$ cat src/rtl/rca_pipe_nbit.sv
// ---------------------------------------------------------------------------
// rca_pipe_nbit
//   Pipelined ripple-carry adder/subtractor. The N-bit operation is cut into
//   STAGES chunks of W = N/STAGES bits; each pipeline stage ripples one chunk
//   and registers the chunk carry for the next stage, so the critical path is
//   a single W-bit ripple. One operation per cycle under valid/ready.
//
// Ports
//   i_clk    clock, rising edge
//   i_rst    synchronous reset, active-high
//   i_valid  input operation valid
//   o_ready  operation accepted this cycle when i_valid & o_ready
//   i_a      operand A            [N-1:0]
//   i_b      operand B            [N-1:0]
//   i_c      carry-in (add) / borrow-in (sub)
//   i_sub    0: A+B+c   1: A-B-c
//   o_valid  result valid
//   i_ready  downstream accepts result
//   o_s      sum/difference       [N-1:0]
//   o_c      carry out of bit N-1 (sub: 1 = no borrow)
//   o_ovf    two's-complement signed overflow
// ---------------------------------------------------------------------------
module rca_pipe_nbit #(
  parameter int N      = 64,
  parameter int STAGES = 4
) (
  input  logic         i_clk,
  input  logic         i_rst,
  input  logic         i_valid,
  output logic         o_ready,
  input  logic [N-1:0] i_a,
  input  logic [N-1:0] i_b,
  input  logic         i_c,
  input  logic         i_sub,
  output logic         o_valid,
  input  logic         i_ready,
  output logic [N-1:0] o_s,
  output logic         o_c,
  output logic         o_ovf
);

  localparam int W = N / STAGES;
  localparam int L = STAGES - 1;

  if (N % STAGES != 0) begin : g_bad_split
    $error("rca_pipe_nbit: N must be a multiple of STAGES");
  end

  // One W-bit ripple chunk: returns {carry_out, sum}.
  function automatic logic [W:0] chunk_add(input logic [W-1:0] x,
                                           input logic [W-1:0] y,
                                           input logic         ci);
    return {1'b0, x} + {1'b0, y} + {{W{1'b0}}, ci};
  endfunction

  // Stage k registers: operands still to be added (upper chunks), partial
  // sum (lower chunks done), carry out of chunk k, valid.
  logic [N-1:0] a_p   [STAGES];
  logic [N-1:0] b_p   [STAGES];
  logic [N-1:0] s_p   [STAGES];
  logic         c_p   [STAGES];
  logic         vld_p [STAGES];
  logic         ovf_p;

  // Stage inputs (from entry or previous stage) and stage results.
  logic [N-1:0] a_in  [STAGES];
  logic [N-1:0] b_in  [STAGES];
  logic [N-1:0] s_in  [STAGES];
  logic         c_in  [STAGES];
  logic         v_in  [STAGES];
  logic [N-1:0] s_nxt [STAGES];
  logic         c_nxt [STAGES];
  logic [W:0]   sw;
  logic         ovf_nxt;
  logic         en;

  // Whole pipe advances together; it only holds when the head result is
  // waiting on a downstream that is not ready.
  assign en      = ~vld_p[L] | i_ready;
  assign o_ready = en;

  always_comb begin
    sw = '0;
    for (int k = 0; k < STAGES; k++) begin
      if (k == 0) begin
        // Subtraction as A + ~B + ~borrow.
        a_in[k] = i_a;
        b_in[k] = i_sub ? ~i_b : i_b;
        c_in[k] = i_sub ? ~i_c : i_c;
        s_in[k] = '0;
        v_in[k] = i_valid;
      end else begin
        a_in[k] = a_p[k-1];
        b_in[k] = b_p[k-1];
        c_in[k] = c_p[k-1];
        s_in[k] = s_p[k-1];
        v_in[k] = vld_p[k-1];
      end
      sw                   = chunk_add(a_in[k][k*W +: W], b_in[k][k*W +: W], c_in[k]);
      s_nxt[k]             = s_in[k];
      s_nxt[k][k*W +: W]   = sw[W-1:0];
      c_nxt[k]             = sw[W];
    end
    // Carry into the MSB is recovered from the MSB sum bit and its operands;
    // overflow is that carry XOR the carry out of the MSB.
    ovf_nxt = (s_nxt[L][N-1] ^ a_in[L][N-1] ^ b_in[L][N-1]) ^ c_nxt[L];
  end

  always_ff @(posedge i_clk) begin
    if (i_rst) begin
      for (int k = 0; k < STAGES; k++) begin
        a_p[k]   <= '0;
        b_p[k]   <= '0;
        s_p[k]   <= '0;
        c_p[k]   <= 1'b0;
        vld_p[k] <= 1'b0;
      end
      ovf_p <= 1'b0;
    end else if (en) begin
      // --- stage k boundary: chunk k result and carry registered ---
      for (int k = 0; k < STAGES; k++) begin
        a_p[k]   <= a_in[k];
        b_p[k]   <= b_in[k];
        s_p[k]   <= s_nxt[k];
        c_p[k]   <= c_nxt[k];
        vld_p[k] <= v_in[k];
      end
      ovf_p <= ovf_nxt;
    end
  end

  assign o_valid = vld_p[L];
  assign o_s     = s_p[L];
  assign o_c     = c_p[L];
  assign o_ovf   = ovf_p;

endmodule
$ cat config.mk
export PLATFORM = asap7
export DESIGN_NAME = rca_pipe_nbit
export DESIGN_NICKNAME = d
export VERILOG_FILES = /design/src/rtl/rca_pipe_nbit.sv
export SDC_FILE = /design/constraint.sdc
export NUM_CORES = 1
export LEC_CHECK = 0
export BUFFER_PORTS_ARGS = -buffer_cell BUFx2_ASAP7_75t_R
export CAP_MARGIN = 10
export CORE_MARGIN = 1
export CORE_UTILIZATION = 45
export CORNER = WC
export DETAILED_ROUTE_END_ITERATION = 7
export GPL_ROUTABILITY_DRIVEN = 0
export PLACE_DENSITY_LB_ADDON = 0.3
export SLEW_MARGIN = 20
export SYNTH_ARGS = -nofsm -noshare
export SYNTH_HDL_FRONTEND = slang
export SYNTH_SLANG_ARGS = --single-unit
$ cat constraint.sdc
# times in ps, capacitances in fF
create_clock -name i_clk -period 1186 [get_ports i_clk]
set_input_delay 237.2 -clock i_clk [delete_from_list [all_inputs] [get_ports i_clk]]
set_output_delay 237.2 -clock i_clk [all_outputs]
set_load 5 [all_outputs]
Word level (Yosys, flattened, before mapping) --
Memories as Yosys holds them, arrays and structs flattened. Index checks and enable logic that the tools add are counted. Widths: inputs -> output; s select.
Operators by class: add/subtract/negate cells 8, multiplexer cells 27, bitwise logic cells 27
Operator list (number):
- $mux 64 | 13
- $add 16x16->17 | 4
- $add 17x1->17 | 4
- $not 64->64 | 1
- $or 1x1->1 | 21
- $mux 1 | 14
- $xor 1x1->1 | 3
- $not 1->1 | 2
Word-level totals: register bits 1, bits in writable memories 776, bits of input ports 134, output and inout port bits 68, word-level logic and storage cells 68, memories kept 5
Memory list:
- a_p | words 4, width 64, read ports 3, clocked after memory_dff 0, wr ports 4, line 58 | logic [N-1:0] a_p [STAGES];
- b_p | words 4, width 64, read ports 3, clocked after memory_dff 0, wr ports 4, line 59 | logic [N-1:0] b_p [STAGES];
- s_p | words 4, width 64, read ports 4, clocked after memory_dff 0, wr ports 4, line 60 | logic [N-1:0] s_p [STAGES];
- c_p | words 4, width 1, read ports 4, clocked after memory_dff 0, wr ports 4, line 61 | logic c_p [STAGES];
- vld_p | words 4, width 1, read ports 4, clocked after memory_dff 0, wr ports 4, line 62 | logic vld_p [STAGES];

Logic depth before layout (Yosys ltp) --
Gate-level depths: netlist of the first run. An unclocked memory read counts as a cell.
depth after elaboration 7, depth in mapped cells 16, mapped depth without buffers 14

Worst setup path before layout of the first run --
Ideal clock, no wire load.
kind input-to-reg, start input port i_sub, end memory c_p[0], library setup time 29.8 ps, data arrival time 1019.5 ps, data required time 1156.2 ps, setup slack 136.7 ps, cell stages on the path 16, path buffers 6, cell sequence BUFx3 -> BUFx2 -> BUFx2 -> BUFx2 -> BUFx2 -> XNOR2x2 -> FAx1 -> FAx1 -> AO32x1 -> BUFx2 -> NAND3x1 -> OA211x2 -> AO32x1 -> AO21x1 -> AND5x1 -> AO221x1
RTL lines:
- start: declaration | line 34 | input logic i_sub,
- end: declaration | line 61

==> results of run 1 <==
-- sequential cells by signal, summed over array words and instances (netlist names) --
| register | count |
|---|---|
| o_ovf | 1 |
| a_p | 96 |
| s_p | 160 |
| b_p | 96 |
| c_p | 4 |
| vld_p | 4 |
-- synthesized netlist by cell type, types with 2 or more instances --
cell type	n	area [µm²]
BUFx3	2	0.175
OA21x2	29	2.96
OA211x2	331	38.6
BUFx2	443	32.3
OR2x2	61	5.34
AO22x1	26	3.41
FAx1	8	1.63
AND3x1	11	0.962
AO221x1	10	1.46
NAND2x1	311	27.2
OR3x1	8	0.700
AO22x2	2	0.292
NOR2x1	9	0.787
OR4x1	4	0.408
XNOR2x1	3	0.525
AOI21x1	4	0.467
AOI211x1	2	0.350
INVx1	233	10.2
NOR3x1	2	0.321
DFFHQNx1	361	105
MAJx2	55	7.22
AO21x1	44	3.85
AND2x2	37	3.24
NAND3x1	2	0.321
AO32x1	12	1.40
OAI22x1	18	2.62
XNOR2x2	100	16.0
OAI21x1	6	0.700
XOR2x2	67	10.7
-- layer usage --
metal / vias to the layer above / track usage (%)
M1: 6562 / -
M2: 8725 / 18.2
M3: 585 / 15.0
M4: 156 / 1.63
M5: 0 / 1.68
M6: 0 / 0
M7: - / 0
-- area by class of cell --
class                   instances  area [µm²]  area share, %
clock inverters                 7        1.36          0.482
inverters                     233        10.3           3.66
repair buffers                222        17.7           6.31
well taps                     184        5.37           1.91
clock buffers                  32        8.02           2.85
multi-input cells            1172         133           47.4
flip-flops and latches        361         105           37.4
-- layout by cell type, fill, tap and decap left out, drive strengths merged --
cell type | synthesis | routed
FA | 8 | 8
NAND2 | 311 | 311
INV | 233 | 237
CKINVDC | 0 | 3
OA221 | 1 | 1
AO211 | 1 | 1
XNOR2 | 103 | 103
OR2 | 61 | 61
OAI21 | 6 | 6
OR4 | 4 | 4
AOI211 | 2 | 2
OR3 | 8 | 8
DFFHQN | 361 | 361
MAJ | 55 | 55
AO221 | 10 | 10
OA33 | 1 | 1
AND4 | 1 | 1
AND5 | 1 | 1
NOR2 | 9 | 9
AOI21 | 4 | 4
OAI22 | 18 | 18
OA211 | 331 | 331
AND3 | 11 | 11
NOR3 | 2 | 2
AO22 | 28 | 28
OA31 | 1 | 1
OA22 | 1 | 1
NAND3 | 2 | 2
AO21 | 45 | 45
OA21 | 29 | 29
AND2 | 37 | 37
OR5 | 1 | 1
XOR2 | 68 | 68
BUF | 446 | 254
AO32 | 12 | 12
-- power by group through the flow --
stage	clock network (W)	registers, W	logic, W
finish	0.000215	0.000333	0.000125
CTS	0.000219	0.000333	0.000125
global route	0.000227	0.000335	0.000131
floorplan	0	0.000340	0.000125
detailed placement	0	0.000342	0.000125
global placement	0	0.000342	0.000123
-- cells by family (layout without fill, tap and decap cells) --
| logic type | Yosys count | in the layout | share of synthesized area, % |
|---|---|---|---|
| buffers and inverters | 679 | 494 | 15.2 |
| AOI/OAI and AO/OA | 490 | 490 | 20.3 |
| and+or+nand+nor | 448 | 448 | 14.1 |
| DFF | 361 | 361 | 37.4 |
| xor gates and xnor gates | 171 | 171 | 9.77 |
| adders and majority gates | 63 | 63 | 3.15 |
-- how the worst max path moves through the flow --
stage	slack, ps	cells after the start	endpoint
finish	396	9	s_p[1][30]
global route	385	11	c_p[0]
CTS	400	11	c_p[0]
detailed placement	260	11	c_p[0]
global placement	272	11	c_p[0]
floorplan	137	16	c_p[0]
-- stage by stage --
stage / power (W) / area, µm² / util [%]
final: 0.000673 / 281 / 45.4
after CTS: 0.000677 / 280 / 45.2
after detailed placement: 0.000467 / 271 / 43.7
after global routing: 0.000693 / 281 / 45.4
after floorplan: 0.000464 / 281 / -
after global placement: 0.000466 / 270 / 43.6
==> impl_results.md, run 1 <==
* Routed len/inst at 2.09 µm
* Critical path class: in2reg
* Cell Rows at 92
* H-tree Lvls at 1
* Post-Synthesis Cells at 2212
* Layout area overhead at -0.0103%
* Total GRT Usage at 7.50%
* I/O pin cnt at 202
* Setup ws final at 396 ps
* Post-placement cell count at 2169
* Critical path capture point type: flip-flop
* Fillers at 2984
* Worst-Margin Slew at 239 ps
* Worst Path Arrival at 910 ps
* Worst setup path startpoint: i_ready
* Vias in the first global route at 14900
* Clock skew at 14.7 ps
* Most used cell, CP: BUFx5
* Top_reg_cell synth: DFFHQNx1
* PwrDens at 2390 nW/µm²
* DR vias at 16000
* Slowest stage delay, CP at 139 ps
* Net Sw Power at 0.000169 W
* Crit-path max FO at 72
* Tmin final at 790 ps
* Register bit total from synthesis at 361
* Worst hold start: c_p[3]
* Initial Util at 45.4%
* Reg2reg start: vld_p[3]
* Worst R2R Setup Slack at 425 ps
* Cts repair resizes at 0
* Cell variety after synth at 40
* Worst reg2reg endpoint: s_p[1][30]
* Final period util at 66.6%
* Remaining DRCs at 0
* DRT Pass-1 Iters at 6
* RSZ-0062 raised after global routing: false
* Worst hold slack at 78.7 ps
* Status: finished, final reports clean
* Register area share after synthesis at 37.4%
* Vias per cell at 7.25
* CTS tree: done
* Num CTS Buffers at 22
* CP Buf/Inv Count at 4
* Sw frac at 25.2%
* Routed Antenna Nets at 0
* Dpl hpwl at 3.28 mm
* Final Non-Filler Cells at 2211
* WHS Path Cells at 1
* Clk slew on worst S/H paths at 23 ps
* Top Layer Used: M5
* Worst-Skew Late Latency at 135 ps
* Mapped Nets at 2354
* Grt ovf at 0
* Max-cap viol count at 0
* CTS hold repair buffers at 0
* Clk sinks at 361
* Avg Inst Size Synth at 0.127 µm²
* Final wirelength at 4.63 mm
* Peak VDD IR at 1090 µV
* Combinational share of power at 18.5%
* Buffers on Ports at 201
* Relative slew slack at 25.3%
* ANT cells at 0
* Critical Path, Cell by Cell: BUFx2 > NOR2x1 > BUFx5 > BUFx5 > BUFx5 > OR3x1 > OAI21x1 > AO32x1 > AO21x2
* Hold Vio Cnt, Final at 0
* Ys async rst share at 0%
* Crit path max-delay family: buffers and inverters
* Worst hold-check path type: reg2reg
* Core Box Area at 620 µm²
* Slew Limit Fails at 0
* Clock buffer depth at 3
* Post CTS Setup Buffer Count at 0
* Net count, final at 2154
* Req. time, crit path at 1307 ps
* Global-route wire length before repair at 7.39 mm
* Static Leak at 3370 nW
* Crit path max-delay cell type: BUFx5
* M4 WL at 286 µm
* Int Pwr at 0.000500 W
* Proportion of power drawn by the clock network at 31.9%
* Overall die width at 27.0 µm
* Starting DRT DRC Count at 517
* WL M3 at 2.23 mm
* Setup Viol. Count Final at 0
* M2 wire length at 1.97 mm
* Worst Reg-to-Reg Cells at 8
* Die ar. at 729 µm²
* Root Buffer: BUFx8
* Final TNS setup at 0 ps
* Synthesized cell area at 281 µm²
* Ys Warns at 1
* Die Y at 27.0 µm
* Maximum operating frequency at 1270 MHz
* Seq pwr share at 49.5%
* CP Launch Type: input port
* Share of cells above drive strength 1 at 46.9%
* Largest net degree at the start of global routing at 137
* Worst hold path endpoint: c_p[3]
* Worst slack at placement at 260 ps
Note: power is estimated with default switching activity, not from simulation.
==> inputs of run 2 (changes only) <==
==> constraint.sdc (replaced) <==
# times in ps, capacitances in fF
create_clock -name i_clk -period 700 [get_ports i_clk]
set_input_delay 140 -clock i_clk [delete_from_list [all_inputs] [get_ports i_clk]]
set_output_delay 140 -clock i_clk [all_outputs]
set_load 5 [all_outputs]
==> impl_results.md, run 2 (synthesis results as in run 1) <==
* CP Buf/Inv Count at 2 (-2)
* Top reg by flops: s_p
* Sw frac at 24.8% (-0.42 points)
* Relative slew slack at 20.4% (-4.9 points)
* Remaining DRCs at 0 (unchanged)
* M4 WL at 275 µm (-3.8%)
* Int Pwr at 0.000864 W (+73%)
* Static Leak at 3430 nW (+1.9%)
* Clk sinks at 361 (unchanged)
* CTS hold repair buffers at 0 (unchanged)
* Final TNS setup at 0 ps (unchanged)
* Vias in the first global route at 15000 (+0.56%)
* Max-cap viol count at 0 (unchanged)
* Tmin final at 678 ps
* Worst hold slack at 33.8 ps (-44.9 ps)
* PwrDens at 4070 nW/µm² (+70%)
* Top flop regs: s_p x160, a_p x96, b_p x96
* Worst-Skew Late Latency at 133 ps (-2 ps)
* Die Y at 27.0 µm (unchanged)
* Core Box Area at 620 µm² (unchanged)
* Overall die width at 27.0 µm (unchanged)
* Worst-Margin Slew at 255 ps (+15.6 ps)
* Setup Viol. Count Final at 0 (unchanged)
* Crit-path max FO at 3 (-96%)
* Layout area overhead at 0.892%
* Root Buffer: BUFx8
* Buffers on Ports at 201 (unchanged)
* Most used cell, CP: OA21x2
* DR vias at 16100 (+0.61%)
* CTS tree: done
* Hold Vio Cnt, Final at 0 (unchanged)
* ANT cells at 0 (unchanged)
* Peak VDD IR at 1730 µV (+58%)
* Final wirelength at 4.71 mm (+1.9%)
* Clock skew at 14.7 ps (+0.0174 ps)
* Reg2reg start: c_p[1]
* WL M3 at 2.25 mm (+1.1%)
* Critical path capture point type: flip-flop
* WHS Path Cells at 2 (+1)
* I/O pin cnt at 202 (unchanged)
* M2 wire length at 2.03 mm (+3.2%)
* Vias per cell at 7.20 (-0.69%)
* CP Launch Type: flip-flop
* Net Sw Power at 0.000286 W (+69%)
* Slew Limit Fails at 0 (unchanged)
* Slowest stage delay, CP at 86 ps (-53 ps)
* Clk slew on worst S/H paths at 25 ps (about the same)
* Critical Path, Cell by Cell: INVx1 > FAx1 > INVx1 > FAx1 > MAJx2 > OA221x2 > OA21x2 > OA21x2 > OA21x2 > OA211x2 > OR3x1 > AND2x2 > XNOR2x2 > OAI22x1
* Critical path class: reg2reg
* Worst reg2reg endpoint: s_p[2][46]
* Worst R2R Setup Slack at 22 ps (-403 ps)
* Worst hold path endpoint: vld_p[3]
* Die ar. at 729 µm² (unchanged)
* Starting DRT DRC Count at 470 (-9.1%)
* Worst hold start: i_rst
* Worst Path Arrival at 780 ps (-130 ps)
* Grt ovf at 0 (unchanged)
* Crit path max-delay family: compound AO/OA/AOI/OAI gates
* Combinational share of power at 18.4% (about the same)
* Worst hold-check path type: in2reg
* Worst Reg-to-Reg Cells at 14 (+6)
* Routed Antenna Nets at 0 (unchanged)
* Num CTS Buffers at 21 (-4.5%)
* DRT Pass-1 Iters at 4 (-2)
* Initial Util at 45.4% (unchanged)
* Proportion of power drawn by the clock network at 32.7% (+0.8 points)
* RSZ-0062 raised after global routing: true
* Clock buffer depth at 3 (unchanged)
* Net count, final at 2185 (+1.4%)
* Largest net degree at the start of global routing at 119 (-13%)
* Req. time, crit path at 802 ps (-505 ps)
* Seq pwr share at 48.9% (-0.6 points)
* H-tree Lvls at 1 (unchanged)
* Cell Rows at 92 (unchanged)
* Final period util at 96.9%
* Crit path max-delay cell type: DFFHQNx1
* Largest register FFs at 160 (unchanged)
* Maximum operating frequency at 1470 MHz
* Total GRT Usage at 7.57% (+0.073 points)
* Commonest non-fill, non-tap cell in the layout: DFFHQNx1
* Dpl hpwl at 3.36 mm (+2.4%)
* Global-route wire length before repair at 7.42 mm (+0.35%)
* Commonest cells after routing, fill and taps aside: 361 x DFFHQNx1, 331 x OA211x2, 311 x NAND2x1, 232 x BUFx2, 226 x INVx1
* Routed len/inst at 2.10 µm (+0.54%)
* Share of cells above drive strength 1 at 47.9% (+0.99 points)
* Fin util at 45.8% (+0.41 points)
* Status: finished, final reports clean
==> run 2: cell type report <==
| class | instances | area [µm²] |
|---|---|---|
| Sequential cell | 361 | 105 |
| Clock buffer | 31 | 8.69 |
| Clock inverter | 5 | 0.889 |
| Timing Repair Buffer | 254 | 20.0 |
| Fill cell | 3009 | 336 |
| Inverter | 233 | 10.4 |
| Tap cell | 184 | 5.37 |
| Multi-Input combinational cell | 1172 | 133 |
==> run 2: per-stage QoR <==
stage                     setup WS [ps]  cell area (µm²)  power (W)  std cells
final                              21.9              284    0.00115       2240
after global routing              -3.36              284    0.00119       2240
after CTS                          1.22              282    0.00116       2229
after detailed placement          -9.67              272   0.000792       2192
after global placement           -0.268              272   0.000790       2192
after floorplan                   -87.3              282   0.000786       2212
==> run 2: worst reg2reg max path: cells and delay by family, from the launching register on <==
family          cells  stage delay, ps
xor+xnor            1              41
simple gates        2              76
compound gates      6             250
flops               1              86
buf+inv             2              59
fa+ha+maj           3             139
==> run 2: worst max path at each step <==
stage,from,to,slack [ps],cells past startpoint
detailed placement,i_sub,s_p[0][10],-10,12
finish,c_p[1],s_p[2][46],22,14
global placement,i_sub,s_p[0][10],-0.3,12
CTS,b_p[0][176],o_ovf,1,14
global route,a_p[0][176],o_ovf,-3,14
floorplan,i_sub,c_p[0],-87,16
==> run 2: metal layers <==
| metal | up-vias | track usage (%) | part of all wire (%) |
|---|---|---|---|
| M5 | 0 | 1.75 | 3.3 |
| M4 | 151 | 1.66 | 5.8 |
| M3 | 524 | 15.3 | 48 |
| M2 | 8829 | 18.1 | 43 |
| M1 | 6622 | - | - |
| M6 | 0 | 0 | 0 |
| M7 | - | 0 | 0 |
==> run 2: what timing repair did <==
item / CTS / global route
setup endpoints to repair: 2 / 5
gates cloned: 0 / 0
hold endpoints to repair: 0 / 0
pin swaps: 2 / 9
gates resized for setup: 1 / 5
setup buffers: 1 / 6
==> run 2: power groups by stage <==
| stage | combinational [W] | sequential [W] | clock (W) |
|---|---|---|---|
| final | 0.000212 | 0.000564 | 0.000377 |
| after global routing | 0.000224 | 0.000566 | 0.000397 |
| after CTS | 0.000213 | 0.000564 | 0.000383 |
| after detailed placement | 0.000212 | 0.000579 | 0 |
| after global placement | 0.000211 | 0.000579 | 0 |
| after floorplan | 0.000211 | 0.000575 | 0 |
==> inputs of run 3 (changes only) <==
--- a/config.mk
+++ b/config.mk
@@ -6,13 +6,13 @@
 export NUM_CORES = 1
 export LEC_CHECK = 0
 export BUFFER_PORTS_ARGS = -buffer_cell BUFx2_ASAP7_75t_R
-export CAP_MARGIN = 10
+export CAP_MARGIN = 30
 export CORE_MARGIN = 1
 export CORE_UTILIZATION = 45
 export CORNER = WC
 export DETAILED_ROUTE_END_ITERATION = 7
 export GPL_ROUTABILITY_DRIVEN = 0
-export PLACE_DENSITY_LB_ADDON = 0.3
+export PLACE_DENSITY = 0.67
 export SLEW_MARGIN = 20
 export SYNTH_ARGS = -nofsm -noshare
 export SYNTH_HDL_FRONTEND = slang
==> impl_results.md, run 3 (synthesis results as in run 1) <==
* Status: finished, final reports clean
* Net count, final at 2185 (unchanged)
* Critical path capture point type: flip-flop
* Setup Viol. Count Final at 0 (unchanged)
* Layout area overhead at 0.757%
* Clock buffer depth at 3 (unchanged)
* Critical Path, Cell by Cell: INVx1 > FAx1 > INVx1 > FAx1 > MAJx2 > OA221x2 > OA21x2 > OA21x2 > OA21x2 > OA211x2 > OR3x1 > AND2x2 > XNOR2x2 > OAI22x1
* Worst R2R Setup Slack at 18 ps (-4 ps)
* Slowest stage delay, CP at 86 ps (about the same)
* Share of cells above drive strength 1 at 47.9% (about the same)
* Cell Rows at 92 (unchanged)
* CP Launch Type: flip-flop
* Worst-Skew Late Latency at 132 ps (about the same)
* Grt ovf at 0 (unchanged)
* Commonest cells after routing, fill and taps aside: 361 x DFFHQNx1, 331 x OA211x2, 311 x NAND2x1, 239 x BUFx2, 227 x INVx1
* Global-route wire length before repair at 7.48 mm (+0.78%)
* Top Layer Used: M5
* Crit-path max FO at 3 (unchanged)
* RSZ-0062 raised after global routing: true
* PwrDens at 4070 nW/µm² (+0.14%)
* Relative slew slack at 24.7% (+4.3 points)
* Most used cell, CP: OA21x2
* Top flop regs: s_p x160, a_p x96, b_p x96
* Critical path class: reg2reg
* Die Y at 27.0 µm (unchanged)
* Dpl hpwl at 3.32 mm (-1.1%)
* Setup ws final at 17.6 ps (-4.30 ps)
* Hold Vio Cnt, Final at 0 (unchanged)
* Commonest non-fill, non-tap cell in the layout: DFFHQNx1
* Placed instance area at 273 µm² (about the same)
* Peak VDD IR at 1740 µV (+0.38%)
* Die ar. at 729 µm² (unchanged)
* Core Box Area at 620 µm² (unchanged)
* Clock skew at 14.0 ps (-0.751 ps)
* Buffers on Ports at 201 (unchanged)
* I/O pin cnt at 202 (unchanged)
* Routed Antenna Nets at 0 (unchanged)
* Max-cap viol count at 0 (unchanged)
* Remaining DRCs at 0 (unchanged)
* Largest register FFs at 160 (unchanged)
* Root Buffer: BUFx8
* DRT Pass-1 Iters at 4 (unchanged)
* Final period util at 97.5% (+0.61 points)
* Total power at 0.00115 W (about the same)
* Starting DRT DRC Count at 562 (+20%)
* Vias per cell at 7.26 (+0.90%)
* Worst-Margin Slew at 241 ps (-13.9 ps)
* Worst Path Arrival at 781 ps (about the same)
* Fillers at 2976 (-1.1%)
* Worst hold slack at 34.6 ps (+0.785 ps)
* ANT cells at 0 (unchanged)
* Worst hold-check path type: in2reg
* Vias in the first global route at 15100 (+0.98%)
* WL M3 at 2.23 mm (-1.0%)
* Worst slack at placement at -9.68 ps (-0.0108 ps)
* CTS tree: done
* Clk sinks at 361 (unchanged)
* H-tree Lvls at 1 (unchanged)
* Routed len/inst at 2.09 µm (-0.66%)
* Num CTS Buffers at 21 (unchanged)
* Slew Limit Fails at 0 (unchanged)
* M4 WL at 289 µm (+5.1%)
* Maximum operating frequency at 1470 MHz (-0.63%)
* Tmin final at 682 ps (+4.30 ps)
* Clk slew on worst S/H paths at 24 ps (about the same)
* Initial Util at 45.4% (unchanged)
* Largest net degree at the start of global routing at 115 (-3.4%)
* Total GRT Usage at 7.58% (+0.015 points)
* Static Leak at 3440 nW (+0.16%)
* Top reg by flops: s_p
* Req. time, crit path at 798 ps (-4 ps)
* Overall die width at 27.0 µm (unchanged)
* Final wirelength at 4.69 mm (-0.62%)
* M2 wire length at 2.01 mm (-0.94%)
* Design area at 283 µm² (-0.13%)
* DR vias at 16300 (+0.95%)
* Crit path max-delay cell type: DFFHQNx1
==> run 3: changes by cell type in the layout (fill, tap and decap cells not counted), sizes merged <==
cell     before  now
BUF         285  286
CKINVDC       2    1
INV         236  237
==> run 3: worst paths after layout <==
path                  from    endpoint  cells after the start
setup / recovery    c_p[1]  s_p[2][46]                     14
hold / removal       i_rst    vld_p[3]                      2
hold reg to reg   vld_p[2]    vld_p[3]                      1
setup reg to reg    c_p[1]  s_p[2][46]                     14
==> run 3: final cells by class <==
| class | instances | area, µm² | share of cell area [%] |
|---|---|---|---|
| repair buffers | 254 | 19.7 | 6.96 |
| clock buffers | 32 | 8.78 | 3.10 |
| flip-flops and latches | 361 | 105 | 37.2 |
| multi-input cells | 1172 | 133 | 47.0 |
| clock inverters | 5 | 0.714 | 0.252 |
| well taps | 184 | 5.37 | 1.89 |
| inverters | 233 | 10.3 | 3.65 |
==> run 3: routing by layer <==
layer	global-route usage (%)	up-vias
M4	1.61	156
M1	-	6623
M5	1.80	0
M7	0	-
M2	18.4	8909
M6	0	0
M3	15.1	591
==> run 3: what timing repair did <==
action | in CTS | in global routing
endpoints found under the setup margin | 3 | 5
gates resized for setup | 1 | 4
hold buffers | 0 | 0
pin swaps | 1 | 14
setup buffers | 0 | 8
==> run 3: power by group <==
| part | internal [W] | total, W | switching (W) |
|---|---|---|---|
| logic | 0.000120 | 0.000211 | 0.0000895 |
| registers | 0.000535 | 0.000564 | 0.0000275 |
| clock network | 0.000210 | 0.000378 | 0.000168 |
| total | 0.000865 | 0.00115 | 0.000285 |
==> run 3: stage by stage <==
stage / std cells / TNS (ps) / utilization (%)
after floorplan: 2212 / -577 / -
after detailed placement: 2194 / -27.0 / 44.0
after global routing: 2241 / -2.81 / 45.7
after CTS: 2231 / 0 / 45.5
after global placement: 2194 / -1.25 / 44.0
final: 2241 / 0 / 45.7
==> run 3: worst max-delay path: cells and delay by family, from the launching register on <==
kind	cells	cell delay, ps
DFF	1	86
and+or+nand+nor	2	76
buffers and inverters	2	62
adders and majority gates	3	135
xor gates and xnor gates	1	40
AOI/OAI and AO/OA	6	247
